## config.mk

```make
export PLATFORM = asap7
export DESIGN_NAME = spi_master_multi
export DESIGN_NICKNAME = d
export VERILOG_FILES = /design/src/rtl/spi_pkg.sv /design/src/rtl/spi_clk_gen.sv /design/src/rtl/spi_master_multi.sv
export SDC_FILE = /design/constraint.sdc
export NUM_CORES = 1
export LEC_CHECK = 0
export BUFFER_PORTS_ARGS = -buffer_cell BUFx2_ASAP7_75t_R
export CAP_MARGIN = 10
export CORE_UTILIZATION = 30
export CORNER = WC
export DETAILED_ROUTE_END_ITERATION = 10
export GPL_TIMING_DRIVEN = 0
export HOLD_SLACK_MARGIN = 5.0
export PLACE_DENSITY = 0.51
export SLEW_MARGIN = 20
export SYNTH_ARGS = -nofsm -noshare
export SYNTH_HDL_FRONTEND = slang
export SYNTH_HIERARCHICAL = 1
export SYNTH_MINIMUM_KEEP_SIZE = 0
export SYNTH_SLANG_ARGS = --single-unit
```

## constraint.sdc

```tcl
# times in ps, capacitances in fF
create_clock -name clk_c -period 590 [get_ports clk_c]
set_clock_uncertainty 20 [all_clocks]
set_input_delay 59 -clock clk_c [delete_from_list [all_inputs] [get_ports clk_c]]
set_output_delay 59 -clock clk_c [all_outputs]
set_load 1 [all_outputs]
```

## src/rtl/spi_pkg.sv

```systemverilog
// Shared definitions for the multi-mode SPI master.
//   spiState_t : transfer sequencer states (IDLE, SETUP, XFER, HOLD)
//   DEF_*      : default widths used by the top-level parameters
//   MODEn      : SPI mode encodings as {cpol, cpha}
//   csWidth()  : chip-select index width, never narrower than one bit
package spi_pkg;

   typedef enum logic [1:0] {
      IDLE  = 2'd0,
      SETUP = 2'd1,
      XFER  = 2'd2,
      HOLD  = 2'd3
   } spiState_t;

   localparam int DEF_DATA_W = 8;
   localparam int DEF_NUM_CS = 4;
   localparam int DEF_DIV_W  = 8;

   localparam logic [1:0] MODE0 = 2'b00;
   localparam logic [1:0] MODE1 = 2'b01;
   localparam logic [1:0] MODE2 = 2'b10;
   localparam logic [1:0] MODE3 = 2'b11;

   function automatic int csWidth(input int numCs);
      return (numCs > 1) ? $clog2(numCs) : 1;
   endfunction

endpackage

```

## src/rtl/spi_clk_gen.sv

```systemverilog
// Half-period timing for the SPI master.
//   clk_c, reset_r : system clock, asynchronous active-high reset
//   restart        : pulse on transfer acceptance; clears both counters
//   run            : a transfer is in progress (divider counts)
//   edgeEn         : sequencer is in the data phase (SCK edges are counted)
//   div            : latched divider; half-period = div+1 cycles
//   tick           : last cycle of the current half-period
//   oddEdge        : the edge taken on this tick is edge 1, 3, 5, ...
//   lastEdge       : the edge taken on this tick is the final data-phase edge
module spi_clk_gen import spi_pkg::*; #(
   parameter int DIV_W = DEF_DIV_W,
   parameter int EDGES = 2 * DEF_DATA_W,
   localparam int EDGE_W = $clog2(EDGES) + 1
) (
   input  logic             clk_c,
   input  logic             reset_r,
   input  logic             restart,
   input  logic             run,
   input  logic             edgeEn,
   input  logic [DIV_W-1:0] div,
   output logic             tick,
   output logic             oddEdge,
   output logic             lastEdge
);

   logic [DIV_W-1:0]  divCnt;
   logic [EDGE_W-1:0] edgeCnt;   // data-phase edges already taken

   assign tick     = run && (divCnt == div);
   // edgeCnt counts completed edges, so the edge being taken now is edgeCnt+1
   assign oddEdge  = ~edgeCnt[0];
   assign lastEdge = edgeEn && tick && (edgeCnt == EDGE_W'(EDGES - 1));

   always_ff @(posedge clk_c or posedge reset_r) begin
      if (reset_r) begin
         divCnt  <= '0;
         edgeCnt <= '0;
      end else if (restart) begin
         divCnt  <= '0;
         edgeCnt <= '0;
      end else if (run) begin
         divCnt <= tick ? '0 : divCnt + 1'b1;
         // saturate at the terminal count rather than wrapping
         if (edgeEn && tick && (edgeCnt != EDGE_W'(EDGES)))
            edgeCnt <= edgeCnt + 1'b1;
      end
   end

endmodule

```

## src/rtl/spi_master_multi.sv

```systemverilog
// Parametrised SPI master: DATA_W-bit words, all four CPOL/CPHA modes,
// programmable SCK divider, MSB/LSB-first, NUM_CS active-low chip selects.
//   clk_c, reset_r       : system clock, asynchronous active-high reset
//   start_i              : request; accepted when idle and csSel_i < NUM_CS
//   cpol_i/cpha_i        : SPI mode, latched at acceptance
//   lsbFirst_i           : bit order, latched at acceptance
//   clkDiv_i             : SCK half-period = clkDiv_i+1 clk_c cycles
//   csSel_i              : slave index
//   inputData_i          : word to send
//   miso_i / mosi_o      : serial data in / out
//   sck_o                : SPI clock (idles at cpol)
//   cs_n_o               : one-hot-low chip selects
//   busy_o               : transfer in progress
//   transferCompleted_o  : single-cycle completion pulse
//   fullDataFromSlave_o  : last received word, held until next completion
//   state_o              : sequencer state, for observation
//
// Handshake: a request is taken on any clock edge where start_i=1, busy_o=0
// and csSel_i is in range; busy_o is high from the following cycle until the
// cycle carrying transferCompleted_o, where it is already low so a new
// request can be taken on the very next edge.
module spi_master_multi import spi_pkg::*; #(
   parameter int DATA_W = DEF_DATA_W,
   parameter int NUM_CS = DEF_NUM_CS,
   parameter int DIV_W  = DEF_DIV_W,
   localparam int CSW   = csWidth(NUM_CS)
) (
   input  logic              clk_c,
   input  logic              reset_r,
   input  logic              start_i,
   input  logic              cpol_i,
   input  logic              cpha_i,
   input  logic              lsbFirst_i,
   input  logic [DIV_W-1:0]  clkDiv_i,
   input  logic [CSW-1:0]    csSel_i,
   input  logic [DATA_W-1:0] inputData_i,
   input  logic              miso_i,
   output logic              mosi_o,
   output logic              sck_o,
   output logic [NUM_CS-1:0] cs_n_o,
   output logic              busy_o,
   output logic              transferCompleted_o,
   output logic [DATA_W-1:0] fullDataFromSlave_o,
   output spiState_t         state_o
);

   spiState_t         state;
   logic              cpolQ, cphaQ, lsbQ;
   logic [DIV_W-1:0]  divQ;
   logic [DATA_W-1:0] txShift;
   logic [DATA_W-1:0] rxShift;

   logic tick, oddEdge, lastEdge;
   logic accept, csInRange, sampleEdge, driveEdge;

   assign state_o   = state;
   assign csInRange = int'(csSel_i) < NUM_CS;
   assign accept    = (state == IDLE) && start_i && csInRange;

   // Leading-edge sampling for CPHA=0 modes, trailing-edge for CPHA=1.
   always_comb begin
      sampleEdge = oddEdge;
      case ({cpolQ, cphaQ})
         MODE0, MODE2: sampleEdge = oddEdge;
         MODE1, MODE3: sampleEdge = ~oddEdge;
         default:      sampleEdge = oddEdge;
      endcase
   end

   // The final edge never launches a new bit (it is a sample edge for CPHA=1
   // and the closing edge for CPHA=0).
   assign driveEdge = ~sampleEdge && ~lastEdge;

   spi_clk_gen #(
      .DIV_W (DIV_W),
      .EDGES (2 * DATA_W)
   ) clkGen (
      .clk_c    (clk_c),
      .reset_r  (reset_r),
      .restart  (accept),
      .run      (busy_o),
      .edgeEn   (state == XFER),
      .div      (divQ),
      .tick     (tick),
      .oddEdge  (oddEdge),
      .lastEdge (lastEdge)
   );

   always_ff @(posedge clk_c or posedge reset_r) begin
      if (reset_r) begin
         state               <= IDLE;
         cpolQ               <= 1'b0;
         cphaQ               <= 1'b0;
         lsbQ                <= 1'b0;
         divQ                <= '0;
         txShift             <= '0;
         rxShift             <= '0;
         mosi_o              <= 1'b0;
         sck_o               <= 1'b0;
         cs_n_o              <= '1;
         busy_o              <= 1'b0;
         transferCompleted_o <= 1'b0;
         fullDataFromSlave_o <= '0;
      end else begin
         transferCompleted_o <= 1'b0;
         case (state)
            IDLE: begin
               sck_o <= cpol_i;
               if (accept) begin
                  state   <= SETUP;
                  busy_o  <= 1'b1;
                  cs_n_o  <= ~(NUM_CS'(1) << csSel_i);
                  cpolQ   <= cpol_i;
                  cphaQ   <= cpha_i;
                  lsbQ    <= lsbFirst_i;
                  divQ    <= clkDiv_i;
                  rxShift <= '0;
                  txShift <= inputData_i;
                  // CPHA=0 slaves sample on the first edge, so the first bit
                  // must already be on the wire when CS falls.
                  if (!cpha_i) begin
                     mosi_o  <= lsbFirst_i ? inputData_i[0] : inputData_i[DATA_W-1];
                     txShift <= lsbFirst_i ? (inputData_i >> 1) : (inputData_i << 1);
                  end
               end
            end
            SETUP: begin
               if (tick) state <= XFER;
            end
            XFER: begin
               if (tick) begin
                  sck_o <= ~sck_o;
                  if (sampleEdge)
                     rxShift <= lsbQ ? {miso_i, rxShift[DATA_W-1:1]}
                                     : {rxShift[DATA_W-2:0], miso_i};
                  if (driveEdge) begin
                     mosi_o  <= lsbQ ? txShift[0] : txShift[DATA_W-1];
                     txShift <= lsbQ ? (txShift >> 1) : (txShift << 1);
                  end
                  if (lastEdge) state <= HOLD;
               end
            end
            HOLD: begin
               if (tick) begin
                  state               <= IDLE;
                  busy_o              <= 1'b0;
                  cs_n_o              <= '1;
                  transferCompleted_o <= 1'b1;
                  fullDataFromSlave_o <= rxShift;
               end
            end
            default: state <= IDLE;
         endcase
      end
   end

endmodule
```

==> results of run 1 <==
[routing by layer]
metal	GRT usage (%)	up-vias
M2	15.0	2145
M5	2.82	0
M7	0	-
M4	1.76	33
M1	-	1465
M3	11.0	149
M6	0	0
[cell families after synthesis]
group,Yosys count
xor+xnor,9
simple gates,103
other cells,2
compound gates,109
flops,57
buf+inv,76
[worst reg2reg max path, stage delays in order (launching register included)]
cell         delay [ps]
DFFASRHQNx1         117
INVx3                27
NAND2x2              20
INVx3                18
BUFx12f              27
INVx2                10
OR3x1                51
NOR3x1               28
AND3x1               47
OR5x1                46
BUFx6f               33
NAND2x2              20
OA211x2              62
AOI21x1              20
[final timing paths]
path	start	end	depth (start not counted)	slack [ps]
setup / recovery	state_o[1]$_DFFE_PP0P_	txShift[7]$_DFFE_PP0P_	13	14
hold / removal	reset_r	divQ[4]$_DFFE_PP0P_	4	17
setup reg to reg	state_o[1]$_DFFE_PP0P_	txShift[7]$_DFFE_PP0P_	13	14
hold reg to reg	cs_n_o[2]$_DFFE_PP1P_	cs_n_o[2]$_DFFE_PP1P_	1	65
max in group asynchronous	reset_r	fullDataFromSlave_o[4]$_DFFE_PP0P_	6	397
min in group clk_c	inputData_i[7]	txShift[7]$_DFFE_PP0P_	4	18
[repair_timing]
action,CTS,global route
hold buffers,19,2
gates cloned,0,0
setup endpoints to repair,18,9
pin swaps,10,13
endpoints found under the hold margin,36,2
gates resized for setup,9,4
setup buffers,25,15
[cell type report]
type | count | area [um2]
sequential | 57 | 21.6
buffer | 15 | 1.66
inverter | 60 | 2.83
fill | 837 | 93.2
clock inverter | 3 | 0.248
clock buffer | 13 | 1.65
timing repair buffer | 104 | 8.30
tie | 57 | 2.49
multi-input combinational | 221 | 23.0
tap | 92 | 2.68
[cell usage in the layout, fill, tap and decap left out, types with 2 or more instances in the layout]
cell type / count
BUFx8: 3
INVx2: 4
AND2x2: 10
INVx1: 51
BUFx3: 3
OR3x1: 12
NAND2x1: 28
AOI211x1: 5
OR2x4: 2
OR4x1: 2
XOR2x2: 8
OA21x2: 31
AOI21x1: 13
DFFASRHQNx1: 57
AO21x1: 30
BUFx12f: 3
BUFx4: 9
OA211x2: 23
AND4x1: 5
OR2x2: 2
INVx3: 6
AND2x4: 2
OAI21x1: 4
NOR2x1: 15
BUFx6f: 7
TIEHIx1: 57
BUFx2: 105
NAND2x2: 4
AND3x1: 16
INVx4: 2
[registers in the layout (all words and copies together), names as in the netlist]
signal / cells
rxShift: 8
clkGen/divCnt: 8
clkGen/edgeCnt: 5
mosi_o: 1
fullDataFromSlave_o: 8
cphaQ: 1
busy_o: 1
divQ: 8
cs_n_o: 4
state_o: 2
transferCompleted_o: 1
txShift: 8
sck_o: 1
lsbQ: 1
[power groups by stage]
stage / Sequential [mW] / Clock (mW) / Combinational [mW]
global route: 0.162 / 0.0818 / 0.200
floorplan: 0.161 / 0 / 0.144
global placement: 0.165 / 0 / 0.169
detailed placement: 0.166 / 0 / 0.171
CTS: 0.159 / 0.0786 / 0.187
finish: 0.159 / 0.0774 / 0.189
==> flow_summary.ini, run 1 <==
[cts]
htreeDepth = 3
clockBufferDepth = 2
path_clk_slew_ps = 31
cts.sinks = 57
cts_root_buffer = BUFx4
worstSkewPairLatency_ps = 92
cts_inserted_buffers = 9
cts_tree = done

[sta]
final.setup.tns_ps = 0
setup_slack_ps = 14.0
final_hold_viol_count = 0
whs_ps = 16.7
finalCritPeriodShare_pct = 97.6
slew_headroom_pct = 43.1
worst-slew-pin-transition_ps = 182
setup_viol = 0
fin_crit_ps = 576
drv_slew = 0
fmax_mhz = 1740

[floorplanning]
die-height_um = 14.8
die-area_um2 = 218
core_um2 = 158
ioPinCount = 43
die_w_um = 14.8
rows = 46
initial_utilization_pct = 31.0

[global_routing]
grt.total_usage_pct = 6.20
grt_pass1_vias = 3487
grt_overflow = 0
grt_pass1_wl_um = 1680
grt_max_degree = 20

[drt]
post-route-drc-count = 0
ant_nets = 0
wl_m4_um = 66
wl_m3_um = 476
m2Wirelength_um = 471
drtPass1Iterations = 4
top_layer = M5
vias = 3792
routedWlPerCell_um = 1.69
drtIter0Drc = 37
via_per_inst = 6.10
drt_wl_total_um = 1050

[critical_path]
crit_arrival_ps = 616
worst_setup_path_end_kind = flip-flop
path_cells = INVx3 -> NAND2x2 -> INVx3 -> BUFx12f -> INVx2 -> OR3x1 -> NOR3x1 -> AND3x1 -> OR5x1 -> BUFx6f -> NAND2x2 -> OA211x2 -> AOI21x1
start_kind = flip-flop
worst-setup-path-type = reg -> reg
crit_family = simple AND/OR/NAND/NOR gates
crit_fanout = 8
cp.required_ps = 630
critPathMaxStageDelay_ps = 117
path_buf_inv = 5
cp_slowest_cell = DFFASRHQNx1

[synthesis]
syn_avg_cell_area_um2 = 0.137
synth.largest_area_cell = DFFASRHQNx1
synth.most_common_cell = DFFASRHQNx1
synth_comb_area_leader = compound AO/OA/AOI/OAI gates
synth_xor_xnor_area_share_pct = 2.99
syn-cell-area_um2 = 48.8
synthAdderAreaFrac_pct = 0
synth-compound-area-share_pct = 24.1
ys_types = 36
synthSimpleGateAreaFrac_pct = 19.6
async_reset_ff_share_pct = 100
syn_inst = 356
synth_commonest_cells = 57 x DFFASRHQNx1, 56 x INVx1, 31 x NAND2x1, 31 x OA21x2, 30 x AO21x1
synth_top_area_share_pct = 44.3
synth_area_leaders = DFFASRHQNx1 44%, OA21x2 6.5%, NAND2x1 5.6%, OA211x2 5.5%, AO21x1 5.4%
synth_ff_type = DFFASRHQNx1
yosysSeqAreaShare_pct = 44.3
ys_ff_latch = 57
yosysWarnings = 33

[pwr]
p_clk_share_pct = 18.2
switching_power_uw = 144
p_total_uw = 426
combPwrFrac_pct = 44.4
p_int_uw = 281
power_per_cell_area_nw_per_um2 = 6610
power.leakage_nw = 725
switching_share_pct = 33.9
ir_worst_vdd_v = 0.00139
seq_power_share_pct = 37.4

[placement]
pre_cts_ws_ps = -87.5
dp.cells = 547
io_buffers = 42
globalplace.congestion = 0.534
placed_area_um2 = 57.6
hpwlAfterDp_um = 750

[final_layout]
nNetsFinal = 550
n_antenna_cell = 0
layout-drive-gt1-share_pct = 43.0
fin_util_pct = 40.9
fin_cells = 622
final_cell_area_um2 = 64.4
area_delta_synth_final_pct = 32.0

[run_status]
status = completed

[job]
cap_violations = 0

[worst_hold_path]
hold_path.class = in -> async
(Power assumes the default switching activity.)
==> inputs of run 2 (changes only) <==
--- a/config.mk
+++ b/config.mk
@@ -5,14 +5,13 @@
 export SDC_FILE = /design/constraint.sdc
 export NUM_CORES = 1
 export LEC_CHECK = 0
-export BUFFER_PORTS_ARGS = -buffer_cell BUFx2_ASAP7_75t_R
+export BUFFER_PORTS_ARGS = -buffer_cell BUFx4_ASAP7_75t_R
 export CAP_MARGIN = 10
 export CORE_UTILIZATION = 30
 export CORNER = WC
 export DETAILED_ROUTE_END_ITERATION = 10
 export GPL_TIMING_DRIVEN = 0
 export HOLD_SLACK_MARGIN = 5.0
-export PLACE_DENSITY = 0.51
 export SLEW_MARGIN = 20
 export SYNTH_ARGS = -nofsm -noshare
 export SYNTH_HDL_FRONTEND = slang
==> run 2 against run 1 <==
Against the previous run: global-route usage down 0.34 points; highest routed layer unchanged; utilization down 0.36 points; critical path depth down 4; largest power group unchanged.
==> flow_summary.ini, run 2 (same netlist as run 1, synthesis figures left out) <==
[run_status]
status = completed

[pwr]
p_clk_share_pct = 17.2
seq_power_share_pct = 37.5
combPwrFrac_pct = 45.4
switching_share_pct = 32.7
power_per_cell_area_nw_per_um2 = 6640
ir_worst_vdd_v = 0.00150
power.leakage_nw = 731
switching_power_uw = 139
p_int_uw = 285

[cts]
cts_root_buffer = BUFx4
cts.sinks = 57
worstSkewPairLatency_ps = 87
htreeDepth = 3
clockBufferDepth = 2
cts_inserted_buffers = 9
path_clk_slew_ps = 30
cts_tree = done

[sta]
final.setup.tns_ps = 0
slew_headroom_pct = 43.3
fin_crit_ps = 575
rsz0062_at_grt = yes
fmax_mhz = 1740
final_hold_viol_count = 0
finalCritPeriodShare_pct = 97.5
drv_slew = 0
worst-slew-pin-transition_ps = 182
setup_viol = 0

[global_routing]
grt_max_degree = 22
grt_overflow = 0
grt.total_usage_pct = 5.86
grt_pass1_vias = 3425
grt_pass1_wl_um = 1620

[drt]
post-route-drc-count = 0
drtPass1Iterations = 3
drt_wl_total_um = 1010
ant_nets = 0
routedWlPerCell_um = 1.68
vias = 3608
drtIter0Drc = 66
via_per_inst = 6.01

[critical_path]
r2r_cells = 9
start_kind = flip-flop
cp.required_ps = 630
ff2ff_setup_slack_ps = 15
worst-setup-path-type = reg -> reg
worst_setup_path_end_kind = flip-flop
crit_arrival_ps = 615
crit_fanout = 4

[floorplanning]
core_um2 = 158
die_w_um = 14.8
rows = 46
die-area_um2 = 218
die-height_um = 14.8
initial_utilization_pct = 31.0
ioPinCount = 43

[placement]
dp.cells = 547
io_buffers = 42
globalplace.congestion = 0.517
hpwlAfterDp_um = 727

[final_layout]
seqCellArea_um2 = 21.6
final_cell_mix = 57 x DFFASRHQNx1, 57 x TIEHIx1, 53 x INVx1
n_antenna_cell = 0
area_delta_synth_final_pct = 30.8
nNetsFinal = 528
multi_input_area_um2 = 23.0
fin_cells = 600
nFillCells = 815
fin_util_pct = 40.5
layout-drive-gt1-share_pct = 40.2

[worst_hold_path]
hold_path.class = in -> reg
holdPathStages = 3

[job]
cap_violations = 0
==> run 2: cell count changes in the layout (fill, tap and decap cells not counted), sizes merged <==
cell,before,now
BUF,132,112
INV,63,61
==> run 2: power by group through the flow <==
| stage | Sequential (mW) | Combinational, mW | Clock, mW |
|---|---|---|---|
| 2_1_floorplan | 0.161 | 0.144 | 0 |
| 3_3_place_gp | 0.165 | 0.175 | 0 |
| 3_5_place_dp | 0.165 | 0.177 | 0 |
| 4_1_cts | 0.159 | 0.191 | 0.0736 |
| 5_1_grt | 0.161 | 0.203 | 0.0771 |
| 6_report | 0.159 | 0.192 | 0.0727 |
==> run 2: per-stage QoR <==
stage	cell area (um2)	power [mW]	setup slack (ps)	hold slack [ps]
final	63.9	0.424	14.8	14.2
after global routing	63.9	0.442	-1.29	9.38
after global placement	58.3	0.340	-80.1	64.2
after floorplan	51.3	0.306	-24.6	52.7
after detailed placement	58.8	0.343	-87.2	64.2
after CTS	63.5	0.424	-2.48	12.6
==> run 2: final cells by class <==
type | count | area share, %
sequential | 57 | 33.8
clock buffer | 15 | 2.69
clock inverter | 1 | 0.114
tie | 57 | 3.90
inverter | 60 | 4.38
tap | 92 | 4.20
buffer | 15 | 2.69
multi-input combinational | 221 | 36.0
timing repair buffer | 82 | 12.2
==> run 2: worst paths after layout <==
kind	startpoint	endpoint
min	csSel_i[0]	cs_n_o[3]$_DFFE_PP1P_
min reg2reg	cs_n_o[3]$_DFFE_PP1P_	cs_n_o[3]$_DFFE_PP1P_
max	clkGen/divCnt[5]$_DFFE_PP0P_	mosi_o$_DFFE_PP0P_
max reg2reg	clkGen/divCnt[5]$_DFFE_PP0P_	mosi_o$_DFFE_PP0P_
max in group asynchronous	reset_r	fullDataFromSlave_o[6]$_DFFE_PP0P_
min in group asynchronous	reset_r	divQ[1]$_DFFE_PP0P_
==> run 2: what timing repair did <==
| action | CTS | global route |
|---|---|---|
| hold endpoints to repair | 27 | 0 |
| pin swaps | 8 | 10 |
| resized for setup | 11 | 2 |
| setup buffers | 22 | 6 |
| hold buffers | 10 | 0 |
| setup endpoints to repair | 18 | 17 |
==> run 2: worst max-delay path: stages, from the launching register on <==
cell and delay, ps:
DFFASRHQNx1 104, XOR2x2 60, AND3x1 36, AND4x2 70, BUFx12f 33, INVx3 10, OR5x1 82, AND2x4 48
OR4x1 62, NAND2x2 19
==> run 2: metal layers <==
layer	vias to the layer above	track usage [%]	wire length [um]
M6	0	0	0
M1	1421	-	-
M7	-	0	0
M3	158	11.2	478
M4	28	1.80	84
M2	2001	13.8	417
M5	0	1.85	28
==> inputs of run 3 (changes only) <==
--- a/config.mk
+++ b/config.mk
@@ -7,6 +7,7 @@
 export LEC_CHECK = 0
 export BUFFER_PORTS_ARGS = -buffer_cell BUFx4_ASAP7_75t_R
 export CAP_MARGIN = 10
+export CORE_ASPECT_RATIO = 1.2
 export CORE_UTILIZATION = 30
 export CORNER = WC
 export DETAILED_ROUTE_END_ITERATION = 10
@@ -15,6 +16,4 @@
 export SLEW_MARGIN = 20
 export SYNTH_ARGS = -nofsm -noshare
 export SYNTH_HDL_FRONTEND = slang
-export SYNTH_HIERARCHICAL = 1
-export SYNTH_MINIMUM_KEEP_SIZE = 0
 export SYNTH_SLANG_ARGS = --single-unit
==> run 3 against run 2 <==
Against the previous run: non-clock buffer count decreased by 24; first-iteration DRC count increased by 56%; synthesized cell count increased by 5.9%; critical endpoint is now txShift[2]$_DFFE_PP0P_; die area increased by 6.2%.
==> flow_summary.ini, run 3 <==
[critical_path]
ff2ff_setup_slack_ps = 84
crit_cells = 5
regToRegStartpoint = clkGen.edgeCnt[0]$_DFFE_PP0P_
worst_setup_path_end_kind = flip-flop
worst-setup-path-type = reg -> reg
start_kind = flip-flop
critPathMaxStageDelay_ps = 133
path_cells = OR4x1 -> OR2x2 -> AND5x2 -> AOI21x1 -> OA21x2
crit_arrival_ps = 547
crit_family = simple AND/OR/NAND/NOR gates
crit_fanout = 9
crit_path_end = txShift[2]$_DFFE_PP0P_
startpoint = clkGen.edgeCnt[0]$_DFFE_PP0P_
path_buf_inv = 0
r2r-end = txShift[2]$_DFFE_PP0P_
cp.required_ps = 631
cp_slowest_cell = DFFASRHQNx1
r2r_cells = 5

[worst_hold_path]
holdCritStartpoint = clkDiv_i[1]
holdPathStages = 3
hold_path.class = in -> reg

[sta]
final_hold_viol_count = 0
worst-slew-pin-transition_ps = 117
slew_headroom_pct = 63.3
drv_slew = 0
fin_crit_ps = 506
final.setup.tns_ps = 0
rsz0062_at_grt = no
fmax_mhz = 1980
finalCritPeriodShare_pct = 85.7
setup_slack_ps = 84.4
setup_viol = 0

[cts]
postCtsSetupRepairBufs = 0
path_clk_slew_ps = 30
clockBufferDepth = 2
cts_tree = done
worstSkewPairLatency_ps = 89
cts_resized = 0
cts_inserted_buffers = 9
hold_buffers = 9
htreeDepth = 3
cts_root_buffer = BUFx4
cts.sinks = 57

[final_layout]
n_antenna_cell = 0
nFillCells = 883
multi_input_area_um2 = 26.5
seqCellArea_um2 = 21.6
layout-drive-gt1-share_pct = 38.2
nNetsFinal = 522
area_delta_synth_final_pct = 24.7
final_cell_mix = 57 x DFFASRHQNx1, 57 x TIEHIx1, 51 x BUFx4

[drt]
post-route-drc-count = 0
ant_nets = 0
drtPass1Iterations = 2
m2Wirelength_um = 410
drtIter0Drc = 103
via_per_inst = 6.42
wl_m3_um = 604
drt_wl_total_um = 1130
routedWlPerCell_um = 1.85
vias = 3906
wl_m4_um = 80

[synthesis]
synth.largest_area_cell = DFFASRHQNx1
synth_top_area_share_pct = 41.3
syn_avg_cell_area_um2 = 0.139
async_reset_ff_share_pct = 100
synth-compound-area-share_pct = 26.2
synth_xor_xnor_area_share_pct = 2.79
yosysSeqAreaShare_pct = 41.3
synth_comb_area_leader = compound AO/OA/AOI/OAI gates
ys_types = 39
synth_area_leaders = DFFASRHQNx1 41%, AO21x1 6.7%, OA21x2 5.7%, NAND2x1 5.5%, OA211x2 4.9%
syn_inst = 377
synth_commonest_cells = 57 x DFFASRHQNx1, 50 x INVx1, 40 x AO21x1
yosysWarnings = 1
synth.most_common_cell = DFFASRHQNx1
syn-cell-area_um2 = 52.3
synthAdderAreaFrac_pct = 0
ys_ff_latch = 57
synthSimpleGateAreaFrac_pct = 21.7
synth_ff_type = DFFASRHQNx1

[floorplanning]
core_um2 = 172
die_w_um = 14.1
initial_utilization_pct = 30.5
die-height_um = 16.5
ioPinCount = 43
rows = 53
die-area_um2 = 231

[global_routing]
grt.total_usage_pct = 6.15
grt_overflow = 0
grt_max_degree = 22
grt_pass1_wl_um = 1810
grt_pass1_vias = 3697

[placement]
pre_cts_ws_ps = 91.6
io_buffers = 42
hpwlAfterDp_um = 845
globalplace.congestion = 0.530

[pwr]
ir_worst_vdd_v = 0.00160
power_per_cell_area_nw_per_um2 = 5410
power.leakage_nw = 707

[job]
cap_violations = 0

[run_status]
status = completed
-- run 3: cell types whose count changed after synthesis, moves of 4 or more --
cell,change
AND5x1,+4
AO211x2,+8
BUFx2,+6
AND2x2,+13
NOR2x1,-13
OR4x1,+7
AO21x1,+10
AND3x1,+4
INVx1,-6
AOI211x1,-5
AOI21x1,-4
-- run 3: how the worst min path moves through the flow --
| stage | to |
|---|---|
| 5_1_grt | divQ[5]$_DFFE_PP0P_ |
| 4_1_cts | divQ[0]$_DFFE_PP0P_ |
| 3_5_place_dp | fullDataFromSlave_o[3]$_DFFE_PP0P_ |
| 3_3_place_gp | fullDataFromSlave_o[3]$_DFFE_PP0P_ |
| 6_report | divQ[1]$_DFFE_PP0P_ |
| 2_1_floorplan | divQ[1]$_DFFE_PP0P_ |
-- run 3: cell type report --
class / count / share of cell area [%]
tie: 57 / 3.82
multi-input combinational: 248 / 40.6
clock inverter: 3 / 0.380
buffer: 20 / 2.84
sequential: 57 / 33.1
clock buffer: 13 / 2.53
tap: 106 / 4.74
inverter: 51 / 3.53
timing repair buffer: 53 / 8.38
-- run 3: where the power goes --
group / switching, mW / total (mW) / internal (mW)
Sequential: 0.0185 / 0.123 / 0.104
Combinational: 0.0727 / 0.154 / 0.0804
Clock: 0.0344 / 0.0766 / 0.0421
Total: 0.126 / 0.353 / 0.227
-- run 3: layer usage --
metal	part of all wire, %	up-vias	track usage [%]
M4	7.1	37	1.94
M5	2.8	0	1.60
M7	0	-	0
M6	0	0	0
M2	36	2196	12.8
M1	-	1487	-
M3	54	186	13.5
-- run 3: logic make-up after synthesis --
group | count (synthesis)
compound gates | 120
xor+xnor | 9
other cells | 1
flops | 57
buf+inv | 71
simple gates | 119
-- run 3: stage by stage --
step	hold WS, ps	instances	area, um2	util, %	power, mW
floorplan	53.8	433	54.7	-	0.250
global placement	64.2	581	62.1	36.2	0.275
detailed placement	65.0	583	62.7	36.5	0.278
CTS	15.3	608	65.2	38.0	0.355
global route	11.9	608	65.2	38.0	0.367
finish	19.0	608	65.2	38.0	0.353
-- run 3: tightest hold or removal path, cell delays in order --
cell and delay [ps]:
BUFx2 23, BUFx4 37, OA21x2 35
